`config.mk`:
```
export PLATFORM = asap7
export DESIGN_NAME = program_loader
export DESIGN_NICKNAME = d
export VERILOG_FILES = /design/src/rtl/loader_pkg.sv /design/src/rtl/program_loader_byte_packer.sv /design/src/rtl/program_loader.sv
export SDC_FILE = /design/constraint.sdc
export NUM_CORES = 1
export LEC_CHECK = 0
export ABC_CLOCK_PERIOD_IN_PS = 1150
export BUFFER_PORTS_ARGS = -buffer_cell BUFx4_ASAP7_75t_R
export CAP_MARGIN = 20
export CELL_PAD_IN_SITES_DETAIL_PLACEMENT = 1
export CELL_PAD_IN_SITES_GLOBAL_PLACEMENT = 1
export CORE_MARGIN = 2.5
export CORE_UTILIZATION = 35
export CORNER = WC
export CTS_BUF_LIST = BUFx8_ASAP7_75t_R
export CTS_CLUSTER_SIZE = 16
export DETAILED_ROUTE_END_ITERATION = 7
export GPL_TIMING_DRIVEN = 0
export HOLD_SLACK_MARGIN = 2.0
export PLACE_DENSITY = 0.68
export REMOVE_ABC_BUFFERS = 1
export SYNTH_ARGS = -nofsm -noshare
export SYNTH_HDL_FRONTEND = slang
export SYNTH_SLANG_ARGS = --single-unit
```
`constraint.sdc`:
```
# times in ps, capacitances in fF
create_clock -name clk -period 1150 [get_ports clk]
set_input_delay 57.5 -clock clk [delete_from_list [all_inputs] [get_ports clk]]
set_output_delay 57.5 -clock clk [all_outputs]
set_load 1 [all_outputs]
```
`src/rtl/loader_pkg.sv`:
```
// Shared types and constants for the program loader.
// LOADER_CHECKSUM_EN adds the trailing checksum byte stage (CHECK state).
package loader_pkg;

  localparam int BYTES_PER_WORD = 4;

  typedef enum logic [2:0] {
    IDLE,
    RECEIVE,
    WRITE,
`ifdef LOADER_CHECKSUM_EN
    CHECK,
`endif
    DONE
  } loader_state_t;

endpackage

```
`src/rtl/program_loader_byte_packer.sv`:
```
// Collects four upstream bytes into one little-endian instruction word.
// Unaffected by LOADER_CHECKSUM_EN; the checksum byte never reaches this block.
module byte_packer
  import loader_pkg::*;
(
  input  logic        clk,
  input  logic        reset,
  input  logic        clear,
  input  logic        byte_strobe,
  input  logic [7:0]  byte_data,
  output logic [31:0] packed_word,
  output logic        word_complete
);

  logic [1:0]  byte_count;
  logic [31:0] assembly_reg;

  // The incoming byte is merged into its lane so the full word is visible in the completing cycle.
  always_comb begin
    packed_word = assembly_reg;
    packed_word[{byte_count, 3'b000} +: 8] = byte_data;
  end

  assign word_complete = byte_strobe && (byte_count == 2'(BYTES_PER_WORD - 1));

  always_ff @(posedge clk or negedge reset) begin
    if (!reset) begin
      byte_count   <= '0;
      assembly_reg <= '0;
    end else if (clear) begin
      byte_count   <= '0;
      assembly_reg <= '0;
    end else if (byte_strobe) begin
      byte_count   <= byte_count + 2'd1;
      assembly_reg <= packed_word;
    end
  end

endmodule

```
`src/rtl/program_loader.sv`:
```
// Streams bytes into instruction memory words, holding the core until loading ends.
// Define LOADER_CHECKSUM_EN to require a trailing modulo-256 checksum byte.
module program_loader
  import loader_pkg::*;
#(
  parameter int data_bits    = 32,
  parameter int memory_depth = 256,
  parameter int address_bits = $clog2(memory_depth)
) (
  input  logic                    clk,
  input  logic                    reset,
  input  logic                    start,
  input  logic [address_bits:0]   word_count,
  input  logic                    byte_valid,
  input  logic [7:0]              byte_data,
  output logic                    byte_ready,
  output logic                    mem_write_enable,
  output logic [address_bits-1:0] mem_address,
  output logic [data_bits-1:0]    mem_data,
  output logic                    busy,
  output logic                    done,
  output logic                    core_hold,
  output logic                    checksum_error
);

  localparam logic [address_bits:0] DEPTH_COUNT = (address_bits + 1)'(memory_depth);

  loader_state_t state, next_state;

  logic [address_bits-1:0] word_index;
  logic [address_bits-1:0] last_index;
  logic [address_bits:0]   effective_count;
  logic                    start_accept;
  logic                    start_load;
  logic                    byte_fire;
  logic                    packer_strobe;
  logic                    word_complete;
  logic                    words_remain;
  logic [31:0]             packed_word;

  assign effective_count = (word_count > DEPTH_COUNT) ? DEPTH_COUNT : word_count;
  assign start_accept    = start && ((state == IDLE) || (state == DONE));
  assign start_load      = start_accept && (effective_count != '0);
  assign byte_fire       = byte_valid && byte_ready;
  assign packer_strobe   = byte_fire && (state == RECEIVE);
  assign words_remain    = (word_index != last_index);

  byte_packer u_byte_packer (
    .clk          (clk),
    .reset        (reset),
    .clear        (start_load),
    .byte_strobe  (packer_strobe),
    .byte_data    (byte_data),
    .packed_word  (packed_word),
    .word_complete(word_complete)
  );

  always_ff @(posedge clk or negedge reset) begin
    if (!reset) state <= IDLE;
    else        state <= next_state;
  end

  always_comb begin
    next_state       = state;
    byte_ready       = 1'b0;
    mem_write_enable = 1'b0;
    busy             = 1'b0;
    done             = 1'b0;
    core_hold        = 1'b1;
    case (state)
      IDLE: begin
        if (start_accept) next_state = start_load ? RECEIVE : DONE;
      end
      RECEIVE: begin
        busy       = 1'b1;
        byte_ready = 1'b1;
        if (word_complete) next_state = WRITE;
      end
      WRITE: begin
        busy             = 1'b1;
        mem_write_enable = 1'b1;
`ifdef LOADER_CHECKSUM_EN
        next_state = words_remain ? RECEIVE : CHECK;
`else
        next_state = words_remain ? RECEIVE : DONE;
`endif
      end
`ifdef LOADER_CHECKSUM_EN
      CHECK: begin
        busy       = 1'b1;
        byte_ready = 1'b1;
        if (byte_valid) next_state = DONE;
      end
`endif
      DONE: begin
        done      = 1'b1;
        core_hold = 1'b0;
        if (start_accept) next_state = start_load ? RECEIVE : DONE;
      end
      default: next_state = IDLE;
    endcase
  end

  // The memory bus only moves as a word completes, so it is stable for the whole WRITE cycle and after.
  always_ff @(posedge clk or negedge reset) begin
    if (!reset) begin
      word_index  <= '0;
      last_index  <= '0;
      mem_address <= '0;
      mem_data    <= '0;
    end else begin
      if (start_load) begin
        word_index <= '0;
        last_index <= address_bits'(effective_count - 1'b1);
      end
      if (packer_strobe && word_complete) begin
        mem_address <= word_index;
        mem_data    <= data_bits'(packed_word);
      end
      if ((state == WRITE) && words_remain) word_index <= word_index + 1'b1;
    end
  end

`ifdef LOADER_CHECKSUM_EN
  logic [7:0] checksum_sum;
  logic [7:0] checksum_total;
  logic       checksum_flag;

  assign checksum_total = checksum_sum + byte_data;

  always_ff @(posedge clk or negedge reset) begin
    if (!reset) begin
      checksum_sum  <= '0;
      checksum_flag <= 1'b0;
    end else if (start_load) begin
      checksum_sum  <= '0;
      checksum_flag <= 1'b0;
    end else if (packer_strobe) begin
      checksum_sum  <= checksum_total;
    end else if ((state == CHECK) && byte_fire) begin
      checksum_flag <= (checksum_total != 8'h00);
    end
  end

  assign checksum_error = checksum_flag;
`else
  assign checksum_error = 1'b0;
`endif

endmodule

```
==> impl_results.md, run 1 <==
* Setup CP Type: reg -> reg
* Fin crit share at between 40% and 50%
* IO Count at 67
* Cts bufs inserted at 9
* Final Wtd Congestion at between 0.5 and 0.6
* Top cells by count, synth: DFFASRHQNx1 (84), NAND2x1 (62), INVx1 (49), OA21x2 (35), BUFx2 (30)
* Synth unique cells at 31
* Num Clock Sinks at 84
* Synth Register Bits at 84
* Syn_area_per_cell at roughly 0.15 µm²
* First-pass GRT wire length at around 1900 µm
* Most instantiated library cell after synthesis: DFFASRHQNx1
* Vias in the first global route at roughly 3.6k
* Core area at ~170 µm²
* Initial core utilization at 35.91%
* Least-Margin Pin Slew at 223.9 ps
* P_leak at between 700 and 800 nW
* GRT Resource Usage Total at 4.515%
* Die ar. at 332.6 µm²
* Max FFs per register at 32
* Die Y at around 18 µm
* Max_cap viols at 0
* Slew HR at ~30%
* Antenna diodes at 0
* Max-slew violation count at 0
* Power Density at roughly 4200 mW/mm²
* RSZ-0062 raised after global routing: false
* Post-route DRC at 0
* CP Data Arrival Time at roughly 580 ps
* Top-area cell type share of the netlist area at 51.93%
* Layout area overhead at 21.16%
* Synth async-reset ratio at 100.0%
* Post-route non-filler standard cell count at 630
* CP max FO at 12
* Crit end category: register
* Synth top area cells: DFFASRHQNx1 (52%), NAND2x1 (8.8%), OA21x2 (5.8%), OA211x2 (4.9%), BUFx2 (3.6%)
* Die width at between 15 and 20 µm
* Setup Fix Bufs, Post-CTS at 0
* Antenna-violating nets left at 0
* Clock Tree Root: BUFx8
* Port Buf Inserts at 65
* Status: completed
* Deepest clock path buffer count at 2
* Via count at ~3.8k
* Gr ovfl total at 0
* RR Startpoint: state[1]
* DR pass1 iterations at 4
* Synth Warn # at 1
* Worst EP required at between 1000 and 1500 ps
* Crit start category: register
* Share of cells above drive strength 1 at between 30% and 40%
* Detail Placement HPWL at around 880 µm
* FMAX at 1.866 GHz
* FP Rows at 48
* Placed Instances at ~610
* First DRT Iteration DRCs at ~120
* Critical path launch point: state[1]
* Final worst path period need at 536.0 ps
* CTS tree: done
* Largest net degree at the start of global routing at between 80 and 90
* Worst skew pair latency at about 76 ps
* Worst reg2reg setup slack at 614 ps
* Register area share after synthesis at ~52%
* Clock Skew at between 4 and 5 ps
* Synth area leader: DFFASRHQNx1
* Synth Flop Type: DFFASRHQNx1
* Fin. Hold Viols at 0
* Via density per instance at roughly 6.1
* Fill count at roughly 1.1k
* H-tree depth at 3
* Clock Pin Slew Worst Setup and Hold Paths at roughly 25 ps
* Gate Count Post-Synth at between 400 and 500
* Nets at 550
* Post-DR wirelength/cell at 1.911 µm
* Synth Cell Area at slightly above 60 µm²
* WL final at ~1200 µm
* Worst VDD drop at ~900 µV
* Final setup viols at 0
* Setup TNS at 0 ps
* Worst min path class: in -> async
[critical path: stages, from the launching register on]
cell         delay (ps)
DFFASRHQNx1         105
INVx1                40
OR4x1                87
NOR2x1               82
BUFx6f               59
BUFx6f               36
BUFx6f               36
AND2x2               33
AO21x1               22
[cells in the final DEF (no fill, tap or decap), types with 10 or more instances in the layout]
master,n
BUFx4,65
OA211x2,26
AO21x1,14
NAND2x1,62
BUFx6f,10
BUFx8,12
INVx1,52
TIEHIx1,84
DFFASRHQNx1,84
OA21x2,35
AND2x2,12
XOR2x2,10
[per-stage QoR]
step	setup slack, ps	hold slack (ps)	total power, mW	area [µm²]	utilization (%)
after floorplan	431.0	29.25	0.2178	60.40	-
after global placement	323.7	87.73	0.2661	69.84	40.90
final	614.0	8.038	0.3151	74.30	43.51
after CTS	613.6	31.21	0.3187	73.59	43.09
after global routing	595.3	5.544	0.3298	74.30	43.51
after detailed placement	604.0	88.35	0.2679	71.30	41.75
[layer usage]
metal | global-route usage, % | routed length (µm) | up-vias
M1 | - | - | 1447
M2 | 10.02 | 483 | 2175
M3 | 8.294 | 553 | 165
M4 | 2.096 | 116 | 42
M5 | 1.799 | 51 | 0
M6 | 0 | 0 | 0
M7 | 0 | 0 | -
[worst paths after layout]
| kind | end | depth (start not counted) |
|---|---|---|
| max | mem_data[27] | 8 |
| min | mem_data[11] | 2 |
| max reg2reg | mem_data[27] | 8 |
| min reg2reg | last_index[4] | 1 |
| max in group asynchronous | mem_data[21] | 3 |
| min in group clk | last_index[1] | 3 |
[logic make-up after synthesis]
group / share of synthesized area, %
simple gates: 17.05
other cells: 0.1427
xor+xnor: 3.138
buf+inv: 10.91
flops: 51.93
compound gates: 16.83
[area by class of cell]
cell class	count	area [µm²]	area share [%]
flip-flops and latches	84	31.84	42.86
multi-input cells	222	22.70	30.55
repair buffers	78	8.806	11.85
clock buffers	12	2.100	2.826
well taps	96	2.799	3.768
clock inverters	4	0.1895	0.2551
tie cells	85	3.718	5.004
inverters	49	2.143	2.885
[where the power goes]
| group | internal [mW] | switching, mW | total, mW |
|---|---|---|---|
| Combinational | 0.0832 | 0.0561 | 0.140 |
| Clock | 0.0281 | 0.0223 | 0.0505 |
| Sequential | 0.108 | 0.0163 | 0.125 |
| Total | 0.220 | 0.0947 | 0.315 |
[what timing repair did]
| action | in CTS | in global routing |
|---|---|---|
| hold buffers | 0 | 1 |
| gates resized for setup | 0 | 0 |
| endpoints found under the hold margin | 0 | 11 |
(Power assumes the default switching activity.)
==> inputs of run 2 (changes only) <==
--- a/config.mk
+++ b/config.mk
@@ -5,7 +5,7 @@
 export SDC_FILE = /design/constraint.sdc
 export NUM_CORES = 1
 export LEC_CHECK = 0
-export ABC_CLOCK_PERIOD_IN_PS = 1150
+export ABC_CLOCK_PERIOD_IN_PS = 530
 export BUFFER_PORTS_ARGS = -buffer_cell BUFx4_ASAP7_75t_R
 export CAP_MARGIN = 20
 export CELL_PAD_IN_SITES_DETAIL_PLACEMENT = 1
==> constraint.sdc (replaced) <==
# times in ps, capacitances in fF
create_clock -name clk -period 530 [get_ports clk]
set_input_delay 26.5 -clock clk [delete_from_list [all_inputs] [get_ports clk]]
set_output_delay 26.5 -clock clk [all_outputs]
set_load 1 [all_outputs]
==> impl_results.md, run 2 (synthesized netlist as in run 1, its figures left out) <==
* Status: completed
* CP peak stage delay at about 100 ps
* Deepest clock path buffer count at 2
* Largest net degree at the start of global routing at 85
* Layout area overhead at 21.49%
* Max_cap viols at 0
* Setup CP Type: reg -> reg
* FP Rows at between 40 and 50
* Initial core utilization at a little over a third
* Clock Tree Root: BUFx8
* Die ar. at roughly 330 µm²
* Num Clock Sinks at between 80 and 90
* Switching share of power at ~30%
* Worst path most repeated cell: BUFx6f
* Die Y at approximately 18 µm
* Power Density at approximately 9200 mW/mm²
* M3 WL at ~560 µm
* H-tree depth at 3
* Least-Margin Pin Slew at ~220 ps
* CP Data Arrival Time at roughly 550 ps
* P_leak at about 730 nW
* WL final at between 1000 and 1500 µm
* Wl on M2 at just under 500 µm
* Sw Pwr at about 0.21 mW
* Max-slew violation count at 0
* Clock Skew at roughly 4.3 ps
* Total power at slightly below 0.7 mW
* Fin crit share at a little over nine tenths
* Die width at approximately 18 µm
* Comb pwr share at about 44%
* CP max FO at 12
* Final Wtd Congestion at a little over 0.5
* Via count at between 3k and 4k
* First-pass GRT wire length at between 1500 and 2000 µm
* Gr ovfl total at 0
* CP max stage cell: DFFASRHQNx1
* Final setup viols at 0
* Crit end category: register
* Part of the power in the clock network at roughly 16%
* Internal power at 0.4768 mW
* DP Area at between 70 and 80 µm²
* Worst skew pair latency at 76 ps
* Post-route DRC at 0
* Port Buf Inserts at 65
* Share of cells above drive strength 1 at 36.01%
* Worst VDD drop at approximately 1900 µV
* Final worst path period need at around 500 ps
* Antenna-violating nets left at 0
* FMAX at 1.983 GHz
* Post-route non-filler standard cell count at ~630
* Nets at 552
* GRT Resource Usage Total at around 4.5%
* WL M4 at 113 µm
* Fin. Hold Viols at 0
* Cell area after layout at roughly 75 µm²
* Vias in the first global route at approximately 3.6k
* Antenna diodes at 0
* Detail Placement HPWL at ~880 µm
* IO Count at 67
* First DRT Iteration DRCs at between 100 and 150
* Crit start category: register
* Max FFs per register at 32
* Worst EP required at about 580 ps
* RSZ-0062 raised after global routing: false
* Via density per instance at approximately 6
* Slew HR at roughly 30%
* Core area at about 170 µm²
* Placed Instances at slightly above 600
* CTS tree: done
* Worst min path class: in -> async
* Critical path, cell by cell: INVx1, OR4x1, NOR2x2, BUFx6f, BUFx6f, BUFx6f, AND2x2, AO21x1
* Max Used Layer: M5
* Most frequent cells in the layout: DFFASRHQNx1 (84), TIEHIx1 (84), BUFx4 (65)
* Clock Pin Slew Worst Setup and Hold Paths at around 25 ps
* Post-DR wirelength/cell at 1.915 µm
* Seq pwr share at between 30 and 40%
* DR pass1 iterations at 4
* Cts bufs inserted at 9
## run 2: area by class of cell
| cell class | instances | area, µm² |
|---|---|---|
| inverters | 49 | 2.143 |
| multi-input cells | 222 | 22.76 |
| tie cells | 85 | 3.718 |
| flip-flops and latches | 84 | 31.84 |
| fillers | 1065 | 96.26 |
| clock inverters | 4 | 0.1895 |
| clock buffers | 12 | 2.100 |
| repair buffers | 80 | 8.952 |
| well taps | 96 | 2.799 |
## run 2: what timing repair did
item | in CTS | in global routing
hold buffers | 1 | 2
endpoints found under the setup margin | 2 | 0
endpoints found under the hold margin | 1 | 11
setup buffers | 0 | 0
resized for setup | 1 | 0
## run 2: per-layer routing
layer | GRT usage, % | vias to the layer above
M4 | 2.060 | 42
M7 | 0 | -
M6 | 0 | 0
M1 | - | 1451
M3 | 8.321 | 161
M2 | 10.07 | 2165
M5 | 1.799 | 0
## run 2: path summary, 6_finish.rpt
| path | slack [ps] | from | to | cells past startpoint |
|---|---|---|---|---|
| hold / removal | 6 | reset | u_byte_packer.assembly_reg[19] | 3 |
| hold reg to reg | 87 | last_index[4] | last_index[4] | 1 |
| setup reg to reg | 26 | state[1] | mem_data[27] | 8 |
| max in group asynchronous | 483 | reset | mem_data[14] | 3 |
| setup / recovery | 26 | state[1] | mem_data[27] | 8 |
| min in group clk | 9 | word_count[1] | last_index[1] | 3 |
## run 2: critical path: cells and delay by family, from the launching register on
kind,cells,cell delay [ps]
buf+inv,4,161
compound gates,1,22
flops,1,105
simple gates,3,182
## run 2: power groups by stage
stage | logic, mW | registers [mW] | clock network, mW
after floorplan | 0.202 | 0.270 | 0
after global placement | 0.303 | 0.273 | 0
after detailed placement | 0.306 | 0.275 | 0
after CTS | 0.308 | 0.272 | 0.111
after global routing | 0.324 | 0.275 | 0.116
final | 0.303 | 0.271 | 0.109
## run 2: metrics by stage
step | TNS [ps] | hold WS, ps | util (%) | worst slack (ps)
floorplan | -7249 | -1.748 | - | -189.0
global placement | -13475 | 86.04 | 40.90 | -296.3
detailed placement | -6.489 | 85.58 | 41.75 | -3.575
CTS | 0 | 6.386 | 43.17 | 25.42
global route | 0 | 4.562 | 43.63 | 7.312
finish | 0 | 5.940 | 43.63 | 25.66
==> inputs of run 3 (changes only) <==
--- a/config.mk
+++ b/config.mk
@@ -11,14 +11,14 @@
 export CELL_PAD_IN_SITES_DETAIL_PLACEMENT = 1
 export CELL_PAD_IN_SITES_GLOBAL_PLACEMENT = 1
 export CORE_MARGIN = 2.5
-export CORE_UTILIZATION = 35
+export CORE_UTILIZATION = 40
 export CORNER = WC
 export CTS_BUF_LIST = BUFx8_ASAP7_75t_R
 export CTS_CLUSTER_SIZE = 16
 export DETAILED_ROUTE_END_ITERATION = 7
 export GPL_TIMING_DRIVEN = 0
 export HOLD_SLACK_MARGIN = 2.0
-export PLACE_DENSITY = 0.68
+export PLACE_DENSITY = 0.76
 export REMOVE_ABC_BUFFERS = 1
 export SYNTH_ARGS = -nofsm -noshare
 export SYNTH_HDL_FRONTEND = slang
==> impl_results.md, run 3 (synthesized netlist as in run 1, its figures left out) <==
* Die width at about 17 µm
* Post-route DRC at 0
* Fin crit share at between 90 and 100%
* CP max stage cell: DFFASRHQNx1
* Power Density at between 9000 and 10000 mW/mm²
* Port Buf Inserts at 65
* CTS resizes at 0
* DR pass1 iterations at 3
* Via count at about 3.8k
* Worst Hold Path Cells at 3
* CP max FO at 12
* Delay-heaviest family, CP: simple AND/OR/NAND/NOR gates
* R2r worst-path depth at 7
* Die Y at between 15 and 20 µm
* Worst min path class: in -> reg
* Final setup viols at 0
* WP buf/inv at 3
* Post-route non-filler standard cell count at between 600 and 700
* Num Clock Sinks at 84
* Max_cap viols at 0
* Detail Placement HPWL at 878.2 µm
* Max-slew violation count at 0
* First-pass GRT wire length at 1850 µm
* Core area at between 100 and 150 µm²
* Final Wtd Congestion at ~0.52
* Clock Tree Root: BUFx8
* Critical Path Stages at 7
* Worst reg2reg setup slack at 25 ps
* Worst VDD drop at approximately 2500 µV
* Seq pwr share at about 40%
* Least-Margin Pin Slew at 235.0 ps
* GRT Resource Usage Total at 4.716%
* Gr ovfl total at 0
* Antenna-violating nets left at 0
* Deepest clock path buffer count at 2
* First DRT Iteration DRCs at 124
* Worst path most repeated cell: BUFx6f
* Most frequent cells in the layout: DFFASRHQNx1 (84), TIEHIx1 (84), BUFx4 (65)
* Status: completed
* RSZ-0062 raised after global routing: false
* CTS tree: done
* IO Count at 67
* Internal power at 0.4675 mW
* Initial core utilization at around 41%
* Wl on M2 at 454 µm
* Placed Instances at 605
* WL M4 at 114 µm
* Cts bufs inserted at 9
* WL final at about 1200 µm
* Die ar. at just over 300 µm²
* Clock Skew at 4.691 ps
* Via density per instance at roughly 6
* M3 WL at between 500 and 600 µm
* Crit end category: register
* RR Startpoint: state[1]
* Part of the power in the clock network at 14.7%
* Antenna diodes at 0
* Share of cells above drive strength 1 at 35.70%
* Crit start category: register
* CP peak stage delay at ~110 ps
* Setup Fix Bufs, Post-CTS at 0
* Setup CP Type: reg -> reg
* Hold Path End: last_index[1]
* Critical path, cell by cell: INVx1, OR4x1, NOR2x1, BUFx6f, BUFx6f, AND2x2, AO21x1
* Layout area overhead at 20.66%
* Max Used Layer: M5
* Post-DR wirelength/cell at approximately 1.9 µm
* Largest net degree at the start of global routing at 85
* Fin. Hold Viols at 0
* Vias in the first global route at approximately 3.7k
* Nets at about 550
* P_leak at just over 700 nW
* Setup TNS at 0 ps
* Clock Pin Slew Worst Setup and Hold Paths at between 20 and 25 ps
* FP Rows at 45
* H-tree depth at 3
* HP Start: word_count[8]
* Fill count at slightly below 1k
* Sw Pwr at 0.2040 mW
* CP Data Arrival Time at approximately 550 ps
* Switching share of power at just over 30%
* FMAX at 1.979 GHz
* Comb pwr share at roughly 45%
* Worst skew pair latency at ~75 ps
* Reg2reg end: mem_data[30]
* Slew HR at 26.58%
* Total power at ~0.67 mW
* Worst EP required at approximately 580 ps
* Max FFs per register at 32
* Final worst path period need at 505.2 ps
-- run 3: tightest hold or removal path: stages --
cell and delay [ps]:
BUFx4 38, AOI21x1 20, AOI22x1 16
-- run 3: timing repair --
action                     CTS  global route
hold buffers                 0             3
hold endpoints to repair     0            16
setup endpoints to repair    0             0
-- run 3: per-layer routing --
metal	vias up	global-route usage, %
M1	1450	-
M2	2131	9.897
M3	159	9.206
M4	36	2.385
M5	0	1.547
M6	0	0
M7	-	0
-- run 3: how the worst max path moves through the flow --
stage	from	endpoint	slack [ps]
after global placement	state[1]	mem_data[30]	-298
final	state[1]	mem_data[30]	25
after floorplan	state[1]	mem_data[24]	-189
after global routing	state[1]	mem_data[30]	0.1
after detailed placement	state[1]	mem_data[30]	32
after CTS	state[1]	mem_data[30]	25
-- run 3: per-stage QoR --
step / worst slack, ps / util, % / instance area [µm²] / hold WS (ps)
floorplan: -189.0 / - / 60.40 / -1.748
global placement: -297.7 / 46.57 / 69.66 / 86.50
detailed placement: 31.57 / 47.54 / 71.12 / 86.55
CTS: 25.25 / 48.89 / 73.13 / 2.423
global route: 0.1302 / 49.46 / 73.99 / 2.829
finish: 24.82 / 49.46 / 73.99 / 3.782
-- run 3: final cells by class --
class                      count  area, µm²  area share [%]
sequential                    84      31.84           43.03
multi-input combinational    222      22.70           30.68
timing repair buffer          80      8.952           12.10
tie                           85      3.718           5.025
tap                           90      2.624           3.547
inverter                      49      2.143           2.897
clock buffer                  10      1.750           2.365
clock inverter                 5     0.2624          0.3547
-- run 3: power by group through the flow --
stage	Clock (mW)	Combinational, mW	Sequential, mW
4_1_cts	0.102	0.307	0.272
6_report	0.0991	0.303	0.271
3_5_place_dp	0	0.305	0.275
5_1_grt	0.106	0.322	0.275
2_1_floorplan	0	0.202	0.270
3_3_place_gp	0	0.302	0.273
